--- config.mk ---
export PLATFORM = asap7
export DESIGN_NAME = ref_bank_refill_arb
export DESIGN_NICKNAME = d
export VERILOG_FILES = /design/src/rtl/ref_mem_pkg.sv /design/src/rtl/ref_refill_fifo.sv /design/src/rtl/ref_bank_refill_arb.sv
export SDC_FILE = /design/constraint.sdc
export NUM_CORES = 1
export LEC_CHECK = 0
export BUFFER_PORTS_ARGS = -buffer_cell BUFx2_ASAP7_75t_R
export CORE_MARGIN = 1.2
export CORE_UTILIZATION = 60
export CORNER = TC
export CTS_CLUSTER_SIZE = 28
export DETAILED_ROUTE_END_ITERATION = 8
export GPL_TIMING_DRIVEN = 0
export PLACE_DENSITY = 0.9
export SLEW_MARGIN = 0
export SYNTH_ARGS = -nofsm -noshare
export SYNTH_HDL_FRONTEND = slang
export SYNTH_SLANG_ARGS = --single-unit
--- constraint.sdc ---
# times in ps, capacitances in fF
create_clock -name clk -period 900 [get_ports clk]
set_clock_uncertainty 15 [all_clocks]
set_input_delay 90 -clock clk [delete_from_list [all_inputs] [get_ports clk]]
set_output_delay 90 -clock clk [all_outputs]
set_load 1 [all_outputs]
--- src/rtl/ref_mem_pkg.sv ---
// Shared reference-memory constants, arbiter state encoding and bank/address helpers.
// Used by the refill arbiter and by the read address sequencer.
package ref_mem_pkg;

    localparam int NUM_BANKS = 32;
    localparam int GRP_BANKS = 4;
    localparam int ADDR_W    = 7;
    localparam int NUM_GRPS  = NUM_BANKS / GRP_BANKS;
    localparam int GRP_W     = $clog2(NUM_GRPS);

    typedef enum logic {
        ST_ARB   = 1'b0,
        ST_FORCE = 1'b1
    } arb_state_e;

    // Bank enables for group g: banks GRP_BANKS*g .. GRP_BANKS*g+GRP_BANKS-1.
    function automatic logic [NUM_BANKS-1:0] grp_mask(input logic [GRP_W-1:0] g);
        logic [NUM_BANKS-1:0] base;
        base = NUM_BANKS'({GRP_BANKS{1'b1}});
        return base << (GRP_BANKS * int'(g));
    endfunction

    // Places addr in every selected bank's slot; unselected slots read as 0.
    function automatic logic [ADDR_W*NUM_BANKS-1:0] pack_addr_slots(
        input logic [NUM_BANKS-1:0] sel,
        input logic [ADDR_W-1:0]    addr
    );
        logic [ADDR_W*NUM_BANKS-1:0] slots;
        slots = '0;
        for (int i = 0; i < NUM_BANKS; i++) begin
            if (sel[i]) slots[i*ADDR_W +: ADDR_W] = addr;
        end
        return slots;
    endfunction

endpackage

--- src/rtl/ref_refill_fifo.sv ---
// Register-based synchronous FIFO holding queued refill beats {group, addr, data}.
// DEPTH must be a power of two so the pointers wrap without compare logic.
module ref_refill_fifo #(
    parameter int W     = 8,
    parameter int DEPTH = 4
) (
    input  logic                         clk,
    input  logic                         rst_n,
    input  logic                         push_i,
    input  logic                         pop_i,
    input  logic [W-1:0]                 din_i,
    output logic [W-1:0]                 dout_o,
    output logic [$clog2(DEPTH+1)-1:0]   level_o,
    output logic                         full_o,
    output logic                         empty_o
);

    localparam int PTR_W = $clog2(DEPTH);
    localparam int LVL_W = $clog2(DEPTH + 1);

    logic [W-1:0]     mem_q [DEPTH];
    logic [PTR_W-1:0] wr_ptr_q, rd_ptr_q;
    logic [LVL_W-1:0] level_q;
    logic             do_push, do_pop;

    assign full_o  = (level_q == LVL_W'(DEPTH));
    assign empty_o = (level_q == '0);
    assign do_push = push_i & ~full_o;
    assign do_pop  = pop_i & ~empty_o;
    assign dout_o  = mem_q[rd_ptr_q];
    assign level_o = level_q;

    // Storage needs no reset: an entry is only read once level says it was written.
    always_ff @(posedge clk) begin
        if (do_push) mem_q[wr_ptr_q] <= din_i;
    end

    always_ff @(posedge clk or negedge rst_n) begin
        if (!rst_n) begin
            wr_ptr_q <= '0;
            rd_ptr_q <= '0;
            level_q  <= '0;
        end else begin
            if (do_push) wr_ptr_q <= wr_ptr_q + PTR_W'(1);
            if (do_pop)  rd_ptr_q <= rd_ptr_q + PTR_W'(1);
            case ({do_push, do_pop})
                2'b10:   level_q <= level_q + LVL_W'(1);
                2'b01:   level_q <= level_q - LVL_W'(1);
                default: level_q <= level_q;
            endcase
        end
    end

endmodule

--- src/rtl/ref_bank_refill_arb.sv ---
// Arbitrates the single-port reference banks between the read sequencer (priority)
// and queued refill writes, with a one-slot read stall to bound write starvation.
module ref_bank_refill_arb
    import ref_mem_pkg::*;
#(
    parameter int DATA_W       = 256,
    parameter int FIFO_DEPTH   = 4,
    parameter int STARVE_LIMIT = 16
) (
    input  logic                              clk,
    input  logic                              rst_n,
    input  logic                              wr_req_valid,
    output logic                              wr_req_ready,
    input  logic [GRP_W-1:0]                  wr_req_group,
    input  logic [ADDR_W-1:0]                 wr_req_addr,
    input  logic [DATA_W-1:0]                 wr_req_data,
    input  logic [NUM_BANKS-1:0]              rd_bank_busy,
    output logic                              rd_stall,
    output logic [NUM_BANKS-1:0]              Bank_sel,
    output logic [ADDR_W*NUM_BANKS-1:0]       write_address_all,
    output logic [DATA_W-1:0]                 wr_data_o,
    output logic [$clog2(FIFO_DEPTH+1)-1:0]   queue_level,
    output logic [9:0]                        wr_commit_cnt
);

    localparam int ENT_W = GRP_W + ADDR_W + DATA_W;
    localparam int CNT_W = $clog2(STARVE_LIMIT + 1);

    logic [ENT_W-1:0]     head;
    logic [GRP_W-1:0]     head_grp;
    logic [ADDR_W-1:0]    head_addr;
    logic [DATA_W-1:0]    head_data;
    logic [NUM_BANKS-1:0] head_mask;
    logic                 fifo_full, fifo_empty;
    logic                 head_valid, grant, push;

    arb_state_e                  state_q;
    logic [CNT_W-1:0]            starve_q;
    logic                        rd_stall_q;
    logic [NUM_BANKS-1:0]        bank_sel_q;
    logic [ADDR_W*NUM_BANKS-1:0] addr_all_q;
    logic [DATA_W-1:0]           wr_data_q;
    logic [9:0]                  commit_q;

    // Ready depends only on the registered level, so a full queue never pushes and pops together.
    assign wr_req_ready = ~fifo_full;
    assign push         = wr_req_valid & wr_req_ready;

    ref_refill_fifo #(
        .W     (ENT_W),
        .DEPTH (FIFO_DEPTH)
    ) u_fifo (
        .clk     (clk),
        .rst_n   (rst_n),
        .push_i  (push),
        .pop_i   (grant),
        .din_i   ({wr_req_group, wr_req_addr, wr_req_data}),
        .dout_o  (head),
        .level_o (queue_level),
        .full_o  (fifo_full),
        .empty_o (fifo_empty)
    );

    assign {head_grp, head_addr, head_data} = head;
    assign head_valid = ~fifo_empty;
    assign head_mask  = grp_mask(head_grp);
    // In FORCE the reader has been told to stay off the memory, so busy is ignored.
    assign grant      = head_valid &&
                        (state_q == ST_FORCE || (rd_bank_busy & head_mask) == '0);

    always_ff @(posedge clk or negedge rst_n) begin
        if (!rst_n) begin
            state_q    <= ST_ARB;
            starve_q   <= '0;
            rd_stall_q <= 1'b0;
            bank_sel_q <= '0;
            addr_all_q <= '0;
            wr_data_q  <= '0;
            commit_q   <= '0;
        end else begin
            if (grant) begin
                bank_sel_q <= head_mask;
                addr_all_q <= pack_addr_slots(head_mask, head_addr);
                wr_data_q  <= head_data;
                commit_q   <= commit_q + 10'd1;
            end else begin
                bank_sel_q <= '0;
                addr_all_q <= '0;
            end

            case (state_q)
                ST_ARB: begin
                    if (!head_valid || grant) begin
                        starve_q <= '0;
                    end else if (starve_q == CNT_W'(STARVE_LIMIT)) begin
                        state_q    <= ST_FORCE;
                        rd_stall_q <= 1'b1;
                    end else begin
                        starve_q <= starve_q + CNT_W'(1);
                    end
                end
                ST_FORCE: begin
                    starve_q   <= '0;
                    state_q    <= ST_ARB;
                    rd_stall_q <= 1'b0;
                end
                default: begin
                    state_q    <= ST_ARB;
                    rd_stall_q <= 1'b0;
                end
            endcase
        end
    end

    assign rd_stall          = rd_stall_q;
    assign Bank_sel          = bank_sel_q;
    assign write_address_all = addr_all_q;
    assign wr_data_o         = wr_data_q;
    assign wr_commit_cnt     = commit_q;

endmodule

==> summary.txt, run 1 <==
Synthesis
  • Area contributors post-synth: DFFHQNx1 (35%), DFFASRHQNx1 (15%), AO21x1 (11%)
  • Synthesis Warnings: 1
  • Sequential cell area fraction in the yosys report: about half
  • Count leader, synth: AO21x1
  • Commonest cells in the netlist: AO21x1 (1075), DFFHQNx1 (1064), NOR2x1 (1064)
  • Synthesized instance count: 6830
  • Synth top area share: between 30% and 40%
  • XOR/XNOR share of the synthesized area: 0.293%
  • Netlist cell types: 37
  • Compound-Gate Fraction of Synth Area: roughly a fifth
  • Top_reg_cell synth: DFFHQNx1
  • Syn Std Cell Area: slightly below 900 um^2
  • Post-synth top area cell: DFFHQNx1
  • Combinational family with the most area after synthesis: compound AO/OA/AOI/OAI gates
  • Simple logic cell fraction of the synthesized area: between 15 and 20%
  • Post-synthesis register bit count: ~1400
  • Asr flop ratio synth: roughly 24%
  • Syn_area_per_cell: approximately 0.13 um^2
  • Adder-cell share of the synthesized area: 0%

Floorplanning
  • Core area: 1470 um^2
  • Initial core utilization: between 60% and 70%
  • IO Count: 828
  • Row count: 142
  • Die area: approximately 1700 um^2
  • Die span in x: between 40 and 50 um
  • Die H: approximately 41 um

Setup path
  • Max stage delay cell, worst path: BUFx2
  • CP dominant cell by count: BUFx2
  • Delay of the slowest critical-path stage: between 60 and 70 ps
  • WP data arrival: 626 ps
  • Crit-path cells: BUFx4f, INVx2, AO211x2, AOI211x1, AO32x1, OA31x2, NOR2x1, BUFx2, BUFx2, OA21x2
  • Startpoint Class: register
  • Worst-path fanout max: 10
  • Data required, critical path: between 900 and 1000 ps
  • Crit path max-delay family: compound AO/OA/AOI/OAI gates
  • Crit Path Category: reg -> reg
  • Crit path buf inv count: 4
  • Crit. End Element: register

Timing
  • Tcrit/Tclk final: a little over 60%
  • Max-slew headroom at the worst pin: between 10% and 20%
  • Setup_tns: 0 ps
  • Slew @ Worst Pin: between 200 and 300 ps
  • Fin. Hold Viols: 0
  • Endpoints failing setup: 0
  • Tmin final: around 560 ps
  • Max frequency: approximately 1800 MHz
  • RSZ-0062 raised after global routing: no
  • Final Max Tran Viols: 0
  • Final setup margin: between 300 and 400 ps

Worst hold path
  • Hold Path Class: in -> reg

Drt
  • DR vias: ~68000
  • Mean routed wirelength per cell: around 2.6 um
  • M3 WL: between 10 and 15 mm
  • Total Wirelength: ~24 mm
  • DR vias/cell: 7.64
  • Uppermost layer routed: M7
  • Detail Route Antenna Nets: 0
  • M2 wire length: around 7.2 mm
  • M4 WL: ~3.9 mm
  • DR pass1 iterations: 6
  • DR iter-0 viols: between 1500 and 2000
  • DRC: 0

CTS
  • H-tree depth: 3
  • Clock buffer depth: 3
  • CTS Root Cell: BUFx8
  • Setup Buffers After CTS: 0
  • Clock-pin slew on the worst setup and hold paths: slightly below 20 ps
  • Inserted Clock Buffers: between 70 and 80
  • TritonCTS clock tree: built
  • Clk Latency, worst-skew pair: roughly 110 ps
  • Clock sink count: roughly 1400

Finish
  • Layout overhead on the synthesized area: 16.9%
  • Layout cell share with drive strength beyond 1: about a third
  • Finished Cell Area: between 1000 and 1500 um^2
  • Final Util: 70.6%
  • Fill cell count: slightly above 6000
  • Fin nets: about 9000
  • N_diodes: 0

GRT
  • Global-route wire length before repair: between 30 and 40 mm
  • GRT Util Overall: between 10% and 20%
  • Vias in the first global route: 61800
  • Pin count of the biggest net entering global routing: 75
  • Grt total ovfl: 0

Placed design
  • Final GP Congestion: 0.614
  • Hpwl dp: approximately 17 mm
  • I/O Buffers: just over 800
  • Area after DPL: just under 1000 um^2
  • Pre-CTS setup slack: roughly 360 ps

Power
  • PwrDens: roughly 11000 nW/um^2
  • Max VDD drop: 0.00526 V
  • Pleak: 825 nW

Job
  • Max_cap viols: 0

Run status
  • Status: finished clean
==> final cells by class <==
class | instances | area, um^2 | share of cell area (%)
sequential | 1408 | 441 | 42.3
multi-input combinational | 3883 | 362 | 34.8
timing repair buffer | 1263 | 93.7 | 9.01
buffer | 678 | 50.2 | 4.83
inverter | 860 | 37.7 | 3.62
clock buffer | 116 | 28.6 | 2.74
tie | 344 | 15.0 | 1.45
tap | 356 | 10.4 | 0.997
clock inverter | 17 | 2.48 | 0.238
==> tightest hold or removal path, stage by stage <==
cell	delay [ps]
BUFx2	16
BUFx2	21
AO21x1	22
==> timing repair <==
action,in CTS,in global routing
hold buffers,432,0
endpoints found under the setup margin,0,0
endpoints found under the hold margin,1127,0
==> power breakdown <==
part           total, mW  internal [mW]  switching (mW)
Combinational       5.78           2.91            2.87
Sequential          4.17           3.54           0.627
Clock               1.31          0.668           0.644
==> cells by family (layout without fill, tap and decap cells) <==
logic type | after synthesis | in the layout
flops | 1408 | 1408
xor+xnor | 16 | 16
buf+inv | 1538 | 2934
other cells | 1 | 344
compound gates | 1882 | 1882
simple gates | 1985 | 1985
==> stage by stage <==
step	power, mW	hold WS, ps	cells
6_report	11.3	9.40	8925
2_1_floorplan	8.76	50.2	7173
3_3_place_gp	9.75	50.8	8356
5_1_grt	11.6	0.894	8925
3_5_place_dp	9.86	52.1	8360
4_1_cts	11.2	0.00312	8925
==> cell usage in the layout (no fill, tap or decap), drive strengths merged, types with 2 or more instances in the layout <==
cell / instances
BUF: 2057
AO21: 1075
NOR2: 1064
DFFHQN: 1064
INV: 873
NAND2: 526
OA211: 522
DFFASRHQN: 344
TIEHI: 344
OR3: 265
OA21: 259
AND3: 72
AND2: 28
XNOR2: 15
OR4: 13
OR2: 11
OAI21: 10
AO211: 6
CKINVDC: 4
AOI211: 3
AND4: 3
AOI22: 2
AO32: 2
==> worst paths after layout <==
path                                               end  slack (ps)          startpoint  cells after the start
worst min register to register        wr_commit_cnt[9]          52    wr_commit_cnt[9]                      2
min in group asynchronous       write_address_all[162]          22               rst_n                      4
worst max-delay path                    wr_data_o[123]         344  u_fifo.rd_ptr_q[0]                     10
worst max register to register          wr_data_o[123]         344  u_fifo.rd_ptr_q[0]                     10
max in group asynchronous               wr_data_o[113]         639               rst_n                      5
worst min-delay path              u_fifo.mem_q[0][181]           9    wr_req_data[181]                      3
==> metal layers <==
metal / up-vias / track usage [%]
M4: 915 / 5.05
M7: - / 0.0397
M2: 35900 / 36.9
M3: 6502 / 33.8
M6: 10 / 0.0921
M5: 32 / 3.95
M1: 24800 / -
==> state kept, by name, indices dropped and copies added, names as in the netlist <==
signal             flops
u_fifo.wr_ptr_q        2
u_fifo.rd_ptr_q        2
wr_data_o            256
Bank_sel               8
write_address_all     56
rd_stall               1
u_fifo.level_o         3
starve_q               5
u_fifo.mem_q        1064
state_q                1
wr_commit_cnt         10
Power figures use the tool's default switching activity.
==> run 2, diff against run 1 <==
--- a/config.mk
+++ b/config.mk
@@ -5,14 +5,15 @@
 export SDC_FILE = /design/constraint.sdc
 export NUM_CORES = 1
 export LEC_CHECK = 0
+export ABC_AREA = 1
 export BUFFER_PORTS_ARGS = -buffer_cell BUFx2_ASAP7_75t_R
 export CORE_MARGIN = 1.2
-export CORE_UTILIZATION = 60
+export CORE_UTILIZATION = 59
 export CORNER = TC
 export CTS_CLUSTER_SIZE = 28
 export DETAILED_ROUTE_END_ITERATION = 8
 export GPL_TIMING_DRIVEN = 0
-export PLACE_DENSITY = 0.9
+export PLACE_DENSITY = 0.89
 export SLEW_MARGIN = 0
 export SYNTH_ARGS = -nofsm -noshare
 export SYNTH_HDL_FRONTEND = slang
==> constraint.sdc (replaced) <==
# times in ps, capacitances in fF
create_clock -name clk -period 560 [get_ports clk]
set_clock_uncertainty 15 [all_clocks]
set_input_delay 56 -clock clk [delete_from_list [all_inputs] [get_ports clk]]
set_output_delay 56 -clock clk [all_outputs]
set_load 1 [all_outputs]
==> run 2 against run 1 <==
  * Sequential share of layout area is 1.5 points lower
  * Area after synthesis is 1.4% lower
  * Count of clock-buffer cells in the layout is 8 lower
  * Fmax is 17% higher
  * Combinational power is 82% higher
  * Sequential power is 62% higher
  * Power is 72% higher
  * Largest power group unchanged
==> summary.txt, run 2 <==
Finish
  • Max reg flops: 1064 (unchanged)
  • Seq. cell area: 441 um^2 (unchanged)
  • Multi-input logic area: 370 um^2 (was 362 um^2)
  • N_diodes: 0 (unchanged)
  • Most frequent cells in the layout: BUFx2 (2590), AO21x1 (2379), NOR2x1 (1416) (was BUFx2 (1936), AO21x1 (1075), NOR2x1 (1064), DFFHQNx1 (1064), INVx1 (859))
  • Layout overhead on the synthesized area: 22.9% (was 16.9%)
  • Commonest non-fill, non-tap cell in the layout: BUFx2 (unchanged)
  • Fin nets: 9295 (was 8812)
  • Biggest register: u_fifo.mem_q (unchanged)
  • Fill cell count: 5940 (was 6192)
  • Fin cells: 9410 (was 8925)
  • Layout cell share with drive strength beyond 1: 31.1% (was 34.0%)

GRT
  • Grt total ovfl: 0 (unchanged)
  • Global-route wire length before repair: 37.0 mm (was 34.6 mm)
  • Vias in the first global route: 65100 (was 61800)
  • GRT Util Overall: 17.4% (was 16.3%)
  • Pin count of the biggest net entering global routing: 84 (was 75)

Setup path
  • Worst R2R End: u_fifo.mem_q[0][241] (was wr_data_o[123])
  • Max stage delay cell, worst path: DFFASRHQNx1 (was BUFx2)
  • WP data arrival: 560 ps (was 626 ps)
  • Crit Path Category: reg -> reg (unchanged)
  • Crit. End Element: register (unchanged)
  • Startpoint Class: register (unchanged)
  • R2r setup slk: 83 ps (was 344 ps)
  • R2R Path Start: u_fifo.level_o[0] (was u_fifo.rd_ptr_q[0])
  • Crit path buf inv count: 3 (was 4)
  • Worst-path fanout max: 10 (unchanged)
  • CP dominant cell by count: BUFx2 (unchanged)
  • R2R cell count: 10 (unchanged)
  • Crit-path cells: AND2x2, NAND2x1, AND2x2, NAND2x1, NOR2x1, BUFx2, BUFx2, NOR2x1, AO21x1, BUFx2 (was BUFx4f, INVx2, AO211x2, AOI211x1, AO32x1, OA31x2, NOR2x1, BUFx2, BUFx2, OA21x2)
  • Data required, critical path: 644 ps (was 970 ps)
  • Crit path max-delay family: simple AND/OR/NAND/NOR gates (was compound AO/OA/AOI/OAI gates)
  • Delay of the slowest critical-path stage: 73 ps (was 62 ps)

CTS
  • Inserted Clock Buffers: 74 (was 73)
  • Setup Buffers After CTS: 0 (unchanged)
  • Clk Latency, worst-skew pair: 110 ps (about the same)
  • Hold buffer count at cts: 1129 (was 432)
  • H-tree depth: 3 (unchanged)
  • TritonCTS clock tree: built (unchanged)
  • CTS Root Cell: BUFx8 (unchanged)
  • Clock buffer depth: 3 (unchanged)
  • Clock-pin slew on the worst setup and hold paths: 26 ps (was 20 ps)
  • Clock sink count: 1408 (unchanged)

Synthesis
  • Post-synth top area cell: DFFHQNx1 (unchanged)
  • Area contributors post-synth: DFFHQNx1 (35%), AO21x1 (24%), DFFASRHQNx1 (15%) (was DFFHQNx1 (35%), DFFASRHQNx1 (15%), AO21x1 (11%))
  • XOR/XNOR share of the synthesized area: 0.274% (was 0.293%)
  • Adder-cell share of the synthesized area: 0% (unchanged)
  • Compound-Gate Fraction of Synth Area: 23.9% (was 20.8%)
  • Count leader, synth: AO21x1 (unchanged)
  • Synthesis Warnings: 1 (unchanged)
  • Synthesized instance count: 6615 (was 6830)
  • Top_reg_cell synth: DFFHQNx1 (unchanged)
  • Commonest cells in the netlist: AO21x1 (2379), NOR2x1 (1416), DFFHQNx1 (1064) (was AO21x1 (1075), DFFHQNx1 (1064), NOR2x1 (1064))
  • Syn_area_per_cell: 0.133 um^2 (was 0.130 um^2)
  • Sequential cell area fraction in the yosys report: 50.2% (was 49.5%)
  • Combinational family with the most area after synthesis: compound AO/OA/AOI/OAI gates (unchanged)
  • Asr flop ratio synth: 24.4% (unchanged)
  • Synth top area share: 35.3% (was 34.8%)
  • Post-synthesis register bit count: 1408 (unchanged)
  • Simple logic cell fraction of the synthesized area: 17.9% (was 19.5%)
  • Syn Std Cell Area: 878 um^2 (was 891 um^2)
  • Netlist cell types: 29 (was 37)

Job
  • Max_cap viols: 0 (unchanged)

Timing
  • Final Max Tran Viols: 0 (unchanged)
  • Max frequency: 2100 MHz (was 1800 MHz)
  • Slew @ Worst Pin: 256 ps (was 283 ps)
  • Max-slew headroom at the worst pin: 20.0% (was 11.5%)
  • Fin. Hold Viols: 0 (unchanged)
  • Endpoints failing setup: 0 (unchanged)
  • Worst hold slack: 8.75 ps (was 9.40 ps)
  • Tmin final: 477 ps (was 556 ps)
  • Tcrit/Tclk final: 85.1% (was 61.8%)
  • Final setup margin: 83.2 ps (was 344 ps)
  • RSZ-0062 raised after global routing: no (unchanged)

Power
  • PwrDens: 18000 nW/um^2 (was 10800 nW/um^2)
  • Pleak: 845 nW (was 825 nW)
  • Max VDD drop: 0.00703 V (was 0.00526 V)

Placed design
  • Hpwl dp: 16.7 mm (was 16.6 mm)
  • I/O Buffers: 827 (unchanged)
  • Final GP Congestion: 0.624 (was 0.614)
  • Pre-CTS setup slack: 94.4 ps (was 356 ps)
  • # placed instances: 8145 (was 8360)

Worst hold path
  • Hold wc startpoint: wr_req_data[18] (was wr_req_data[181])
  • WHS Endpoint: u_fifo.mem_q[3][18] (was u_fifo.mem_q[0][181])
  • WHS Path Cells: 5 (was 3)
  • Hold Path Class: in -> reg (unchanged)

Drt
  • Total Wirelength: 25.2 mm (was 23.5 mm)
  • DR iter-0 viols: 1672 (was 1661)
  • DRC: 0 (unchanged)
  • Detail Route Antenna Nets: 0 (unchanged)
  • Mean routed wirelength per cell: 2.68 um (was 2.64 um)
  • DR vias/cell: 7.57 (was 7.64)
  • DR vias: 71200 (was 68200)
  • DR pass1 iterations: 4 (was 6)

Floorplanning
  • Row count: 142 (unchanged)
  • Core area: 1480 um^2 (was 1470 um^2)
  • Die area: 1680 um^2 (about the same)
  • Die H: 41.0 um (was 40.9 um)
  • Initial core utilization: 59.5% (was 60.4%)
  • Die span in x: 41.0 um (was 40.9 um)
  • IO Count: 828 (unchanged)

Run status
  • Status: finished clean (unchanged)
==> run 2: cell type report <==
type,count,area share (%)
tie cells,344,1.40
plain buffers,663,4.70
clock buffers,108,2.59
inverters,368,1.53
well taps,356,0.963
flip-flops and latches,1408,40.9
clock inverters,28,0.264
repair buffers,1960,13.4
multi-input cells,4175,34.3
==> run 2: cell families after synthesis <==
family,count (synthesis)
DFF,1408
buffers and inverters,1031
AOI/OAI and AO/OA,2395
and+or+nand+nor,1765
other,1
xor gates and xnor gates,15
==> run 2: metal layers <==
metal	track usage [%]	routed length, um
M6	0.0147	11
M7	0.0794	12
M3	37.0	12400
M5	3.80	952
M2	37.9	7410
M4	6.47	4390
==> run 2: worst max-delay path by stage <==
stage / start / endpoint / slack [ps] / depth (start not counted)
after floorplan: u_fifo.rd_ptr_q[1] / wr_commit_cnt[3] / 144 / 16
final: u_fifo.level_o[0] / u_fifo.mem_q[0][241] / 83 / 10
after CTS: u_fifo.rd_ptr_q[1] / wr_data_o[202] / 86 / 14
after global routing: u_fifo.rd_ptr_q[1] / wr_data_o[202] / 63 / 14
after global placement: rst_n / wr_data_o[189] / -204 / 1
after detailed placement: u_fifo.rd_ptr_q[1] / wr_data_o[185] / 94 / 14
==> run 2: power breakdown <==
| group | internal [mW] | switching [mW] | total [mW] | leakage, nW |
|---|---|---|---|---|
| Sequential | 5.71 | 1.07 | 6.77 | 301 |
| Clock | 1.06 | 1.06 | 2.12 | 45.9 |
| Combinational | 5.01 | 5.46 | 10.5 | 498 |
==> run 2: stage by stage <==
stage	total power, mW	instance area [um^2]	setup TNS (ps)	utilization [%]
2_1_floorplan	14.7	893	0	-
3_3_place_gp	16.4	963	-52174	65.3
3_5_place_dp	16.6	965	0	65.4
4_1_cts	19.1	1080	0	73.1
5_1_grt	19.9	1080	0	73.1
6_report	19.4	1080	0	73.1
==> run 2: worst register-to-register path, delay by kind of cell (launching register included) <==
kind / cells / stage delay [ps]
and+or+nand+nor: 6 / 194
buffers and inverters: 3 / 160
DFF: 1 / 73
AOI/OAI and AO/OA: 1 / 27
